## src/rtl/quad_step_decoder.sv

```systemverilog
// Quadrature front end: 2-flop synchronizer, optional debounce (QUAD_STEP_DEBOUNCE_EN),
// Gray-sequence decoder with detent accumulator driving step/ud/err.
module quad_step_decoder #(
  parameter int DEBOUNCE_CYCLES  = 16,
  parameter int STEPS_PER_DETENT = 4
) (
  input  logic clk,
  input  logic rst,
  input  logic a_in,
  input  logic b_in,
  output logic step,
  output logic ud,
  output logic err
);

  typedef enum logic {ST_INIT, ST_RUN} state_t;

  localparam logic signed [3:0] ACC_MAX = 4'(STEPS_PER_DETENT - 1);
  localparam logic signed [3:0] ACC_MIN = -ACC_MAX;

  // Channel pairs are packed {A, B} throughout.
  logic [1:0] sync1_q, sync2_q;
  logic [1:0] filt;

  // NOTE: sequential state uses non-blocking (<=) so every flop samples pre-edge values.
  always_ff @(posedge clk or posedge rst) begin
    if (rst) begin
      sync1_q <= '0;
      sync2_q <= '0;
    end else begin
      sync1_q <= {a_in, b_in};
      sync2_q <= sync1_q;
    end
  end

`ifdef QUAD_STEP_DEBOUNCE_EN
  localparam logic [7:0] DB_LAST = 8'(DEBOUNCE_CYCLES - 1);

  logic [1:0]      filt_q, filt_d;
  logic [1:0][7:0] cnt_q, cnt_d;

  // NOTE: every always_comb output gets a default first, so no path can infer a latch.
  always_comb begin
    filt_d = filt_q;
    cnt_d  = cnt_q;
    for (int i = 0; i < 2; i++) begin
      if (sync2_q[i] == filt_q[i]) begin
        cnt_d[i] = '0;
      end else if (cnt_q[i] == DB_LAST) begin
        filt_d[i] = sync2_q[i];
        cnt_d[i]  = '0;
      end else begin
        cnt_d[i] = cnt_q[i] + 8'd1;
      end
    end
  end

  always_ff @(posedge clk or posedge rst) begin
    if (rst) begin
      filt_q <= '0;
      cnt_q  <= '0;
    end else begin
      filt_q <= filt_d;
      cnt_q  <= cnt_d;
    end
  end

  assign filt = filt_q;
`else
  assign filt = sync2_q;

  // Debounce length has no meaning in this build; keep it referenced.
  logic unused_db_cfg;
  assign unused_db_cfg = ^8'(DEBOUNCE_CYCLES);
`endif

  // Forward Gray successor: 00 -> 10 -> 11 -> 01 -> 00 (A leads B).
  function automatic logic [1:0] fwd_next(input logic [1:0] p);
    case (p)
      2'b00:   return 2'b10;
      2'b10:   return 2'b11;
      2'b11:   return 2'b01;
      default: return 2'b00;
    endcase
  endfunction

  state_t            state_q, state_d;
  logic [1:0]        prev_q, prev_d;
  logic [1:0]        stable_q, stable_d;
  logic signed [3:0] acc_q, acc_d;
  logic              step_q, step_d;
  logic              err_q, err_d;
  logic              ud_q, ud_d;

  always_comb begin
    state_d  = state_q;
    prev_d   = filt;
    stable_d = stable_q;
    acc_d    = acc_q;
    step_d   = 1'b0;
    err_d    = 1'b0;
    ud_d     = ud_q;
    case (state_q)
      ST_INIT: begin
        // Wait for 4 quiet cycles so the level at reset release never counts.
        if (filt != prev_q) begin
          stable_d = '0;
        end else if (stable_q == 2'd3) begin
          state_d  = ST_RUN;
          stable_d = '0;
        end else begin
          stable_d = stable_q + 2'd1;
        end
      end
      default: begin
        if (filt == ~prev_q) begin
          err_d = 1'b1;
          acc_d = '0;
        end else if (filt == fwd_next(prev_q)) begin
          if (acc_q == ACC_MAX) begin
            acc_d  = '0;
            step_d = 1'b1;
            ud_d   = 1'b1;
          end else begin
            acc_d = acc_q + 4'sd1;
          end
        end else if (prev_q == fwd_next(filt)) begin
          if (acc_q == ACC_MIN) begin
            acc_d  = '0;
            step_d = 1'b1;
            ud_d   = 1'b0;
          end else begin
            acc_d = acc_q - 4'sd1;
          end
        end
      end
    endcase
  end

  always_ff @(posedge clk or posedge rst) begin
    if (rst) begin
      state_q  <= ST_INIT;
      prev_q   <= '0;
      stable_q <= '0;
      acc_q    <= '0;
      step_q   <= 1'b0;
      err_q    <= 1'b0;
      ud_q     <= 1'b1;
    end else begin
      state_q  <= state_d;
      prev_q   <= prev_d;
      stable_q <= stable_d;
      acc_q    <= acc_d;
      step_q   <= step_d;
      err_q    <= err_d;
      ud_q     <= ud_d;
    end
  end

  assign step = step_q;
  assign err  = err_q;
  assign ud   = ud_q;

endmodule

```

## config.mk

```make
export PLATFORM = asap7
export DESIGN_NAME = quad_step_decoder
export DESIGN_NICKNAME = d
export VERILOG_FILES = /design/src/rtl/quad_step_decoder.sv
export SDC_FILE = /design/constraint.sdc
export NUM_CORES = 1
export LEC_CHECK = 0
export BUFFER_PORTS_ARGS = -buffer_cell BUFx2_ASAP7_75t_R
export CAP_MARGIN = 10
export CORE_MARGIN = 1.2
export CORE_UTILIZATION = 43
export CORNER = TC
export DETAILED_ROUTE_END_ITERATION = 6
export PLACE_DENSITY_LB_ADDON = 0.3
export SLEW_MARGIN = 15
export SYNTH_ARGS = -nofsm -noshare
export SYNTH_HDL_FRONTEND = slang
export SYNTH_SLANG_ARGS = --single-unit
```

## constraint.sdc

```tcl
# times in ps, capacitances in fF
create_clock -name clk -period 210 [get_ports clk]
set_clock_uncertainty 5 [all_clocks]
set_input_delay 10.5 -clock clk [delete_from_list [all_inputs] [get_ports clk]]
set_output_delay 10.5 -clock clk [all_outputs]
set_load 2 [all_outputs]
```

# Word level (Yosys, flattened, before mapping)

Cells that the tools add are included.
W data, S select, Z words.

Input bits: 4
Output and inout port bits: 3
Register bits after elaboration: 16
Word-level logic and storage cells: 62

Muxes and demuxes: 29
Add/sub/neg operators: 3
Reduce and logical (&&, ||, !) cells: 7
Equality and inequality tests: 12
Bitwise logic cells: 2

Operator list:

| operator              | number |
|---|---|
| $mux W4               | 5 |
| $mux W1               | 15 |
| $mux W2               | 7 |
| $pmux W2 S3           | 2 |
| $eq A2 B2 Y1 const B  | 5 |
| $eq A4 B3 Y1 const B  | 2 |
| $eq A2 B2 Y1          | 3 |
| $reduce_and A5 Y1     | 1 |
| $add A4 B2 Y4 const B | 1 |
| $logic_not A2 Y1      | 2 |
| $reduce_bool A2 Y1    | 2 |
| $sub A4 B2 Y4 const B | 1 |
| $reduce_bool A3 Y1    | 1 |
| $add A2 B1 Y2 const B | 1 |
| $ne A2 B1 Y1 const B  | 1 |
| $ne A2 B2 Y1          | 1 |
| $not A2 Y2            | 1 |
| $reduce_and A2 Y1     | 1 |
| $not A1 Y1            | 1 |

# Longest topological paths before layout

Gate-level depths: netlist of the first run.

Word-level depth: 13
Mapped depth: 6
Depth with buffers taken out: 5

# Least setup slack after synthesis of the first run

OpenSTA, ideal clock, no wires.

Path kind: reg2reg
From: register sync2_q[0] (netlist: filt[0])
To: register acc_q[1]
Data required time: 186.2 ps
Cell stages (with the launch flop): 6
Library setup time: 18.8 ps
Path buffers: 0
Data arrival time: 205.8 ps
Setup slack: -19.6 ps
Clock period less this slack: 229.6 ps
Path through: DFFASRHQNx1 -> XNOR2x1 -> NAND2x2 -> XNOR2x2 -> OAI21x1 -> OA21x2

Word-level cells in the longest chain between the ends: 8
Elaborated cells on any way between the ends: 14
Those cells by class: 5 x eq/ne; 6 x mux; 3 x reduce/logical

Ends and longest elaborated chain:

| what                                             | RTL line | text |
|---|---|---|
| start: declaration                               | 22       | `logic [1:0] sync1_q, sync2_q;` |
| start signal: assignment                         | 32       | `sync2_q <= sync1_q;` |
| $eq A2 B2 Y1 or $logic_not A2 Y1 (tied branches) | 79       | `case (p)` |
| $pmux W2 S3                                      | 79       |  |
| $mux W2                                          | 119      | `end else if (filt == fwd_next(prev_q)) begin` |
| $mux W2                                          | 116      | `if (filt == ~prev_q) begin` |
| $mux W2                                          | 103      | `case (state_q)` |
| $eq A2 B2 Y1                                     | 127      | `end else if (prev_q == fwd_next(filt)) begin` |
| $reduce_bool A3 Y1 (no source line)              | --       |  |
| $reduce_and A2 Y1 (no source line)               | --       |  |
| end signal: assignment                           | 145      | `acc_q <= '0;` |
| end signal: assignment                           | 153      | `acc_q <= acc_d;` |
| end: declaration                                 | 90       | `logic signed [3:0] acc_q, acc_d;` |

Several ways; a longest one is shown, not always the timed one. The select of a mux whose other input is x is not followed.
A chain may end at the register's enable or synchronous reset.

# Final worst setup path of the first run

From: register sync2_q[1] (netlist: filt[1])
To: register ud_q (netlist: ud)

Word-level cells in the longest chain between the ends: 8
Elaborated cells on any way between the ends: 16
Those cells by class: 6 x eq/ne; 5 x mux; 1 x bitwise; 4 x reduce/logical

Ends and longest elaborated chain:

| what                                             | RTL line | text |
|---|---|---|
| $eq A2 B2 Y1 or $logic_not A2 Y1 (tied branches) | 79       |  |
| $pmux W2 S3                                      | 79       |  |
| $mux W2                                          | 119      |  |
| $mux W2                                          | 116      |  |
| $mux W2                                          | 103      |  |
| $eq A2 B2 Y1                                     | 127      |  |
| $reduce_bool A2 Y1 (no source line)              | --       |  |
| $reduce_and A5 Y1 (no source line)               | --       |  |
| end signal: assignment                           | 156      | `ud_q <= ud_d;` |
| end: declaration                                 | 93       | `logic ud_q, ud_d;` |

Several ways; a longest one is shown, not always the timed one. The select of a mux whose other input is x is not followed.

==> results.yml, run 1 <==
pwr:
  power_switching_share: 0.352
  combinationalPowerShare: 0.516
  worst_ir_drop_vdd_mv: 11.4
  p_per_area_mw_per_mm2: 21000
  design_power_total_uw: 363
  cell_internal_power_uw: 235
  leakage_component_of_the_power_nw: 12.5
  seq_power_share: 0.321
  clockPowerShare: 0.163
  p_sw_uw: 128
clocking:
  tritoncts_clock_tree: "built"
  cts_root_buffer: "BUFx2_ASAP7_75t_R"
  cts_max_path_buffers: 2
  clkLatencyLatePin_ps: 44
  tritoncts.num_buffers: 3
  clkSlewWorstSetupHoldPaths_ps: 29
  sinks_on_the_clock_net: 16
  clock_tree.htree_level_count: 1
place:
  hpwl_um: 144
  routabilityCongestion: 0.465
  numPortBuffers: 6
  dpl_worst_slack_ps: -22.0
routing:
  route.detailed.vias_per_inst: 4.91
  drt.antenna.violating_nets: 0
  detail_route.iter0.violations: 22
  drcViolationCount: 0
  drt-wirelength-per-cell_um: 1.08
  via_count: 845
  drt_first_pass_iters: 3
  wirelength_um: 186
grt:
  gr-total-overflow: 0
  number_of_global_route_vias_before_repair: 905
  grt_start_max_net_pins: 17
  globalRouteTotalUtil: 0.0458
  grt_pass1_wl_um: 355
finish:
  syn2layout_area_growth_pct: 40.0
  insertedDiodeCount: 0
  drive_above_1_share: 0.455
  finish.net_count: 139
critical_path:
  reg2reg_setup_slack_ps: -15
  timing.critical_path.from_type: "flip-flop"
  slowest_stage: "DFFASRHQNx1_ASAP7_75t_R"
  crit_path_end_kind: "flip-flop"
  worst-endpoint-required_ps: 230
  timing.critical_path.mode_cell: "OR2x2_ASAP7_75t_R"
  r2r_cells: 6
  worstPathCellList: "XOR2x2 > OR2x2 > OR2x2 > BUFx3 > OAI21x1 > AOI22x1"
  critPathKind: "flip-flop to flip-flop"
  worst_ep_arrival_time_ps: 245
  critical-path-max-stage-delay_ps: 68
  worst-path-buf-inv: 1
  regToRegStartpoint: "filt[1]"
  critical-path-top-delay-family: "flip-flops"
  crit_fanout: 3
  worstReg2RegEnd: "ud"
sta:
  slew_violations: 0
  hold_viol_final: 0
  worstMarginPinSlew_ps: 136
  period_minus_slack_ps: 225
  timing.final.setup_violations: 7
  rsz0062_at_grt: "yes"
  post-route-period-util: 1.07
  max_freq_mhz: 4450
  timing.max_slew.rel_slack: 0.576
  layout_setup_ws_ps: -14.7
synth:
  seq_area_frac_synth: 0.492
  synth.yosys.warnings: 1
  post_synth_inst_count: 81
  asyncSetResetFlopFracSynth: 1.00
  ys_seq_elements: 16
  yosysUniqueCellTypes: 25
  synth_top_cell_by_area: "DFFASRHQNx1_ASAP7_75t_R"
  avgSynthCellArea_um2: 0.152
  netlist_area_um2: 12.3
  yosys.area.top_type_share: 0.492
  post_synth_main_area_contributors: "DFFASRHQNx1_ASAP7_75t_R, XNOR2x2_ASAP7_75t_R, AO21x1_ASAP7_75t_R, INVx1_ASAP7_75t_R, OAI21x1_ASAP7_75t_R"
  synth_ff_type: "DFFASRHQNx1_ASAP7_75t_R"
run_status:
  outcome: "finished with violations"
  violations_in_the_final_reports: "negative setup slack"
flow_run:
  max-cap-violations: 0
die:
  start_util: 0.454
  chipWidth_um: 7.75
  die_area_um2: 60.1
  height_of_the_die_um: 7.75
  top_ports: 7
  placeableCoreArea_um2: 27.1
  placementRows: 19
hold_path:
  timing.hold.worst.class: "input port to asynchronous set/reset pin"
==> per-stage QoR <==
| step | instance area (µm²) | hold WS, ps | TNS, ps | utilization | std cells |
|---|---|---|---|---|---|
| detailed placement | 15.5 | 11.1 | -78.3 | 0.572 | 153 |
| CTS | 17.1 | 6.05 | -81.8 | 0.629 | 170 |
| floorplan | 13.0 | -4.88 | -42.6 | - | 96 |
| finish | 17.2 | 3.70 | -73.6 | 0.635 | 172 |
| global route | 17.2 | 7.48 | -132 | 0.635 | 172 |
| global placement | 15.5 | 11.0 | -65.3 | 0.572 | 153 |
==> synth_stat cells (2+ instances only) <==
library cell / number
OR3x1_ASAP7_75t_R: 2
NAND2x1_ASAP7_75t_R: 2
INVx1_ASAP7_75t_R: 14
OAI21x1_ASAP7_75t_R: 4
XNOR2x2_ASAP7_75t_R: 5
AOI21x1_ASAP7_75t_R: 3
NOR2x1_ASAP7_75t_R: 3
OR2x2_ASAP7_75t_R: 2
OR4x2_ASAP7_75t_R: 2
BUFx6f_ASAP7_75t_R: 2
AND3x1_ASAP7_75t_R: 3
AO21x1_ASAP7_75t_R: 8
DFFASRHQNx1_ASAP7_75t_R: 16
OA21x2_ASAP7_75t_R: 4
==> power by group through the flow <==
stage               registers (mW)  logic, mW  clock network, mW
finish                       0.117      0.187             0.0591
global route                 0.119      0.197             0.0624
CTS                          0.117      0.183             0.0592
detailed placement           0.122      0.159                  0
global placement             0.121      0.156                  0
floorplan                    0.112      0.139                  0
==> logic make-up after synthesis <==
| family | count (synthesis) | synth area share |
|---|---|---|
| xor+xnor | 7 | 0.0923 |
| simple gates | 17 | 0.131 |
| other cells | 1 | 0.00355 |
| flops | 16 | 0.492 |
| buf+inv | 18 | 0.0888 |
| compound gates | 22 | 0.192 |
==> cell usage in the layout, fill, tap and decap left out, types with 2 or more instances in the layout <==
| master | instances |
|---|---|
| XNOR2x2_ASAP7_75t_R | 5 |
| AO21x1_ASAP7_75t_R | 8 |
| NOR2x1_ASAP7_75t_R | 2 |
| INVx1_ASAP7_75t_R | 13 |
| BUFx3_ASAP7_75t_R | 24 |
| AOI21x1_ASAP7_75t_R | 3 |
| NAND2x1_ASAP7_75t_R | 2 |
| OR2x2_ASAP7_75t_R | 2 |
| OA21x2_ASAP7_75t_R | 4 |
| BUFx2_ASAP7_75t_R | 16 |
| DFFASRHQNx1_ASAP7_75t_R | 16 |
| OAI21x1_ASAP7_75t_R | 4 |
| TIEHIx1_ASAP7_75t_R | 16 |
| AND3x1_ASAP7_75t_R | 3 |
| OR4x2_ASAP7_75t_R | 2 |
| OR3x1_ASAP7_75t_R | 2 |
==> worst reg2reg max path: stages (launching register included) <==
cell and delay, ps:
DFFASRHQNx1_ASAP7_75t_R 68, XOR2x2_ASAP7_75t_R 43, OR2x2_ASAP7_75t_R 25, OR2x2_ASAP7_75t_R 23, BUFx3_ASAP7_75t_R 18, OAI21x1_ASAP7_75t_R 10
AOI22x1_ASAP7_75t_R 15
==> state kept, by name (all words and copies together), names as in the netlist <==
register and flops:
acc_q 4, err 1, filt 2, prev_q 2, stable_q 2, state_q 1
step 1, sync1_q 2, ud 1
==> timing repair <==
item	4_1_cts	5_1_grt
hold endpoints to repair	17	0
hold buffers	7	0
setup endpoints to repair	8	8
resized for setup	2	0
setup buffers	6	2
pin swaps	7	2
==> final cells by class <==
type	instances	area [µm²]
inverters	15	0.700
clock buffers	4	0.394
multi-input cells	46	5.23
tie cells	16	0.700
repair buffers	37	3.05
flip-flops and latches	16	6.07
fillers	166	9.90
well taps	38	1.11
==> metal layers <==
layer	global-route usage	routed length, µm
M7	0	0
M4	0.0174	18
M3	0.0967	98
M2	0.0980	67
M5	0.0107	2
M6	0	0
==> how the worst max path moves through the flow <==
| stage | endpoint | start | slack, ps | cells after the start |
|---|---|---|---|---|
| floorplan | acc_q[1] | filt[0] | -18 | 5 |
| global route | ud | acc_q[1] | -23 | 6 |
| CTS | acc_q[1] | prev_q[1] | -17 | 5 |
| finish | ud | filt[1] | -15 | 6 |
| global placement | ud | filt[0] | -18 | 5 |
| detailed placement | ud | filt[0] | -22 | 5 |
Note: power is estimated with default switching activity, not from simulation.
==> run 2, diff against run 1 <==
- GPL_TIMING_DRIVEN: default -> 0
==> run 2 against run 1 <==
The run still ends with negative setup slack unresolved. Sequential share of layout area grew 0.95 points. Clock power shrank 3%. Combinational power is essentially flat. Die area is the same. Cell count shrank 4.7%. Power shrank 3.5%. Critical path depth shrank 1. Global-route usage shrank 0.48 points. Count of clock-buffer cells in the layout is the same. Register-to-register slack is essentially flat. Cell area shrank 2.6%. Via count shrank 6.5%.
==> results.yml, run 2 (same netlist as run 1, synthesis figures left out) <==
run_status:
  outcome: "finished with violations"
  violations_in_the_final_reports: "negative setup slack"
place:
  dpl_worst_slack_ps: -25.2
  hpwl_um: 121
  numPortBuffers: 6
  routabilityCongestion: 0.452
clocking:
  tritoncts.num_buffers: 3
  cts_root_buffer: "BUFx2_ASAP7_75t_R"
  cts_max_path_buffers: 2
  tritoncts_clock_tree: "built"
  clkLatencyLatePin_ps: 43
  sinks_on_the_clock_net: 16
  clock_tree.htree_level_count: 1
  clkSlewWorstSetupHoldPaths_ps: 27
critical_path:
  timing.critical_path.from_type: "flip-flop"
  worst_ep_arrival_time_ps: 247
  worstPathCellList: "XNOR2x1 > NAND2x2 > XNOR2x2 > OAI21x1 > OA21x2"
  critPathKind: "flip-flop to flip-flop"
  critical-path-top-delay-family: "XOR/XNOR gates"
  crit_path_end_kind: "flip-flop"
  worst-endpoint-required_ps: 232
  reg2reg_setup_slack_ps: -15
  critical-path-max-stage-delay_ps: 71
  slowest_stage: "DFFASRHQNx1_ASAP7_75t_R"
  regToRegStartpoint: "filt[0]"
  worstReg2RegEnd: "acc_q[1]"
  crit_fanout: 5
  worst-path-stages: 5
  worst-path-buf-inv: 0
  r2r_cells: 5
die:
  chipWidth_um: 7.75
  start_util: 0.454
  die_area_um2: 60.1
  height_of_the_die_um: 7.75
  top_ports: 7
  placementRows: 19
  placeableCoreArea_um2: 27.1
routing:
  drt-wirelength-per-cell_um: 1.07
  detail_route.iter0.violations: 26
  drt.antenna.violating_nets: 0
  drt_first_pass_iters: 3
  detailroute.wirelength.m4_um: 15
  route.top_layer_used: "M5"
  drcViolationCount: 0
  m3RoutedLength_um: 91
  via_count: 790
  drt-m2-wl_um: 65
  wirelength_um: 176
  route.detailed.vias_per_inst: 4.82
finish:
  drive_above_1_share: 0.421
  insertedDiodeCount: 0
  syn2layout_area_growth_pct: 36.3
  finish.net_count: 131
  most_frequent_cells_in_the_layout: "DFFASRHQNx1_ASAP7_75t_R, TIEHIx1_ASAP7_75t_R, BUFx2_ASAP7_75t_R"
  largest_register_ff_count: 4
  postLayoutCoreUtil: 0.619
  fillers: 135
  max_flop_register: "acc_q"
sta:
  worstMarginPinSlew_ps: 135
  timing.max_slew.rel_slack: 0.577
  max_freq_mhz: 4440
  post-route-period-util: 1.07
  hold_viol_final: 0
  timing.final.setup_violations: 7
  slew_violations: 0
  layout_setup_ws_ps: -15.3
  period_minus_slack_ps: 225
  rsz0062_at_grt: "yes"
pwr:
  worst_ir_drop_vdd_mv: 10.9
  leakage_component_of_the_power_nw: 11.8
  p_per_area_mw_per_mm2: 20900
grt:
  globalRouteTotalUtil: 0.0410
  grt_pass1_wl_um: 316
  number_of_global_route_vias_before_repair: 786
  grt_start_max_net_pins: 17
  gr-total-overflow: 0
flow_run:
  max-cap-violations: 0
hold_path:
  timing.hold.worst.class: "input port to asynchronous set/reset pin"
==> run 2: changes by cell type in the layout (fill, tap and decap cells not counted) <==
| cell | delta |
|---|---|
| BUFx3_ASAP7_75t_R | -13 |
| BUFx6f_ASAP7_75t_R | +3 |
| INVx3_ASAP7_75t_R | +1 |
| INVx2_ASAP7_75t_R | -1 |
| BUFx4f_ASAP7_75t_R | +2 |
==> run 2: how the worst max path moves through the flow <==
stage,startpoint,end
CTS,prev_q[1],acc_q[1]
detailed placement,filt[1],acc_q[1]
global placement,acc_q[2],ud
finish,filt[0],acc_q[1]
global route,prev_q[1],ud
floorplan,filt[0],acc_q[1]
==> run 2: area by class of cell <==
class,count,area [µm²],share of cell area
multi-input combinational,46,5.23,0.312
clock buffer,4,0.394,0.0234
sequential,16,6.07,0.361
inverter,15,0.714,0.0425
buffer,3,0.408,0.0243
timing repair buffer,26,2.17,0.129
tap,38,1.11,0.0660
tie,16,0.700,0.0417
==> run 2: tightest hold or removal path: cells and delay by family <==
| family | cells | cell delay (ps) |
|---|---|---|
| buffers and inverters | 3 | 84 |
==> run 2: repair_timing <==
item                                    in CTS  in global routing
gates resized for setup                      2                  2
setup buffers                               11                  2
hold endpoints to repair                    17                  0
endpoints found under the setup margin       5                  8
pin swaps                                    4                  6
hold buffers                                 7                  0
==> run 2: where the power goes <==
group / total [mW] / internal [mW] / switching [mW]
Sequential: 0.108 / 0.0954 / 0.0128
Combinational: 0.185 / 0.0989 / 0.0860
Clock: 0.0572 / 0.0305 / 0.0266
Total: 0.350 / 0.225 / 0.125
==> run 2: per-layer routing <==
| metal | vias up | global-route usage |
|---|---|---|
| M7 | - | 0 |
| M6 | 0 | 0 |
| M5 | 0 | 0.0107 |
| M4 | 5 | 0.0250 |
| M3 | 18 | 0.0844 |
| M2 | 435 | 0.0809 |
| M1 | 332 | - |
==> run 2: stage by stage <==
| step | setup TNS, ps | std cells | cell area (µm²) | power [mW] | hold slack (ps) |
|---|---|---|---|---|---|
| after global routing | -124 | 164 | 16.8 | 0.366 | 4.90 |
| after floorplan | -42.6 | 96 | 13.0 | 0.250 | -4.88 |
| final | -75.7 | 164 | 16.8 | 0.350 | 4.56 |
| after CTS | -71.5 | 162 | 16.6 | 0.343 | 5.93 |
| after global placement | -77.6 | 140 | 14.5 | 0.261 | 11.0 |
| after detailed placement | -84.2 | 140 | 14.5 | 0.264 | 11.0 |
==> run 3, diff against run 2 <==
- CORE_MARGIN: 1.2 -> default
==> run 3 against run 2 <==
The flow still finishes with violations (negative setup slack). Via count up 6.2%. Sequential power hardly changed. Count of clock-buffer cells in the layout is the same. Global-route usage grew 0.68 points. Setup slack improved by 0.12 ps. Critical path type unchanged.
==> results.yml, run 3 (same netlist as run 1, synthesis figures left out) <==
finish:
  postLayoutCoreUtil: 0.635
  syn2layout_area_growth_pct: 40.0
  max_flop_register: "acc_q"
  fillers: 132
  ff_latch_area_um2: 6.07
  drive_above_1_share: 0.443
  area_of_the_multi_input_gates_um2: 5.23
  finish.net_count: 136
  most_frequent_cells_in_the_layout: "DFFASRHQNx1_ASAP7_75t_R, TIEHIx1_ASAP7_75t_R, BUFx2_ASAP7_75t_R, BUFx3_ASAP7_75t_R, INVx1_ASAP7_75t_R"
  insertedDiodeCount: 0
  instances_no_fill: 169
  largest_register_ff_count: 4
place:
  numPortBuffers: 6
  placedCellCount: 140
  dpl_worst_slack_ps: -25.3
  hpwl_um: 125
  routabilityCongestion: 0.459
grt:
  gr-total-overflow: 0
  number_of_global_route_vias_before_repair: 774
  globalRouteTotalUtil: 0.0479
  grt_pass1_wl_um: 309
  grt_start_max_net_pins: 17
routing:
  drt-m2-wl_um: 67
  detail_route.iter0.violations: 13
  m3RoutedLength_um: 105
  wirelength_um: 191
  via_count: 839
  drt-wirelength-per-cell_um: 1.13
  drt_first_pass_iters: 2
  drcViolationCount: 0
  route.detailed.vias_per_inst: 4.96
  drt.antenna.violating_nets: 0
  detailroute.wirelength.m4_um: 15
critical_path:
  timing.critical_path.from: "acc_q[1]"
  worstPathCellList: "BUFx6f > BUFx6f > OR3x1 > XNOR2x2 > OA22x2 > OAI22x1"
  worst-endpoint-required_ps: 233
  timing.critical_path.from_type: "flip-flop"
  worst-path-buf-inv: 2
  critical-path-top-delay-family: "flip-flops"
  slowest_stage: "DFFASRHQNx1_ASAP7_75t_R"
  critPathKind: "flip-flop to flip-flop"
  worst_ep_arrival_time_ps: 248
  crit_fanout: 4
  crit_path_end_kind: "flip-flop"
  critical-path-max-stage-delay_ps: 64
  timing.critical_path.mode_cell: "BUFx6f_ASAP7_75t_R"
  regToRegStartpoint: "acc_q[1]"
hold_path:
  timing.hold.worst.class: "input port to asynchronous set/reset pin"
sta:
  layout_setup_ws_ps: -15.2
  hold_viol_final: 0
  post-route-period-util: 1.07
  timing.final.setup_violations: 7
  slew_violations: 0
  period_minus_slack_ps: 225
  max_freq_mhz: 4440
  rsz0062_at_grt: "yes"
  timing.max_slew.rel_slack: 0.584
  timing.setup.tns_ps: -71.1
  worstMarginPinSlew_ps: 133
clocking:
  cts_root_buffer: "BUFx2_ASAP7_75t_R"
  cts_max_path_buffers: 2
  sinks_on_the_clock_net: 16
  clkLatencyLatePin_ps: 43
  clkSlewWorstSetupHoldPaths_ps: 28
  tritoncts.num_buffers: 3
  tritoncts_clock_tree: "built"
  clock_tree.htree_level_count: 1
pwr:
  leakage_component_of_the_power_nw: 12.5
  p_per_area_mw_per_mm2: 21500
  worst_ir_drop_vdd_mv: 11.9
die:
  die_area_um2: 54.1
  chipWidth_um: 7.35
  top_ports: 7
  start_util: 0.454
  height_of_the_die_um: 7.35
  placeableCoreArea_um2: 27.1
  placementRows: 19
run_status:
  violations_in_the_final_reports: "negative setup slack"
  outcome: "finished with violations"
flow_run:
  max-cap-violations: 0
==> run 3: power breakdown <==
group	internal, mW	switching [mW]	total, mW
registers	0.0954	0.0132	0.109
clock network	0.0306	0.0280	0.0586
logic	0.113	0.0906	0.203
total	0.239	0.132	0.371
==> run 3: routing by layer <==
| layer | up-vias | global-route usage | part of all wire |
|---|---|---|---|
| M7 | - | 0 | 0 |
| M6 | 0 | 0 | 0 |
| M5 | 0 | 0.0173 | 0.016 |
| M4 | 5 | 0.0217 | 0.079 |
| M3 | 29 | 0.106 | 0.55 |
| M2 | 464 | 0.0878 | 0.35 |
| M1 | 341 | - | - |
==> run 3: through the flow <==
stage	hold slack (ps)	total power, mW	instance area, µm²
CTS	5.53	0.351	16.7
detailed placement	11.0	0.264	14.5
finish	4.74	0.371	17.2
global placement	11.0	0.261	14.5
global route	6.01	0.381	17.2
floorplan	-4.88	0.250	13.0
==> run 3: worst paths after layout <==
path                              end  slack [ps]  depth (start not counted)
setup / recovery             acc_q[3]         -15                          6
hold / removal               acc_q[0]           5                          3
setup reg to reg             acc_q[3]         -15                          6
hold reg to reg               filt[1]          41                          1
max in group asynchronous          ud         133                          3
min in group clk           sync1_q[0]           9                          4
==> run 3: layout make-up <==
| cell class | instances | area share |
|---|---|---|
| Clock buffer | 4 | 0.0228 |
| Tie cell | 16 | 0.0406 |
| Sequential cell | 16 | 0.352 |
| Timing Repair Buffer | 31 | 0.153 |
| Inverter | 15 | 0.0406 |
| Tap cell | 38 | 0.0642 |
| Buffer | 3 | 0.0237 |
| Multi-Input combinational cell | 46 | 0.303 |
==> run 3: what timing repair did <==
| item | 4_1_cts | 5_1_grt |
|---|---|---|
| hold endpoints to repair | 17 | 0 |
| endpoints found under the setup margin | 6 | 7 |
| hold buffers | 7 | 0 |
| setup buffers | 12 | 6 |
| pin swaps | 9 | 6 |
| gates resized for setup | 2 | 0 |
==> run 3: worst reg2reg max path, delay by kind of cell (launching register included) <==
kind                      cells  stage delay, ps
AOI/OAI and AO/OA             2              41
buffers and inverters         2              43
DFF                           1              64
and+or+nand+nor               1              30
xor gates and xnor gates      1              27
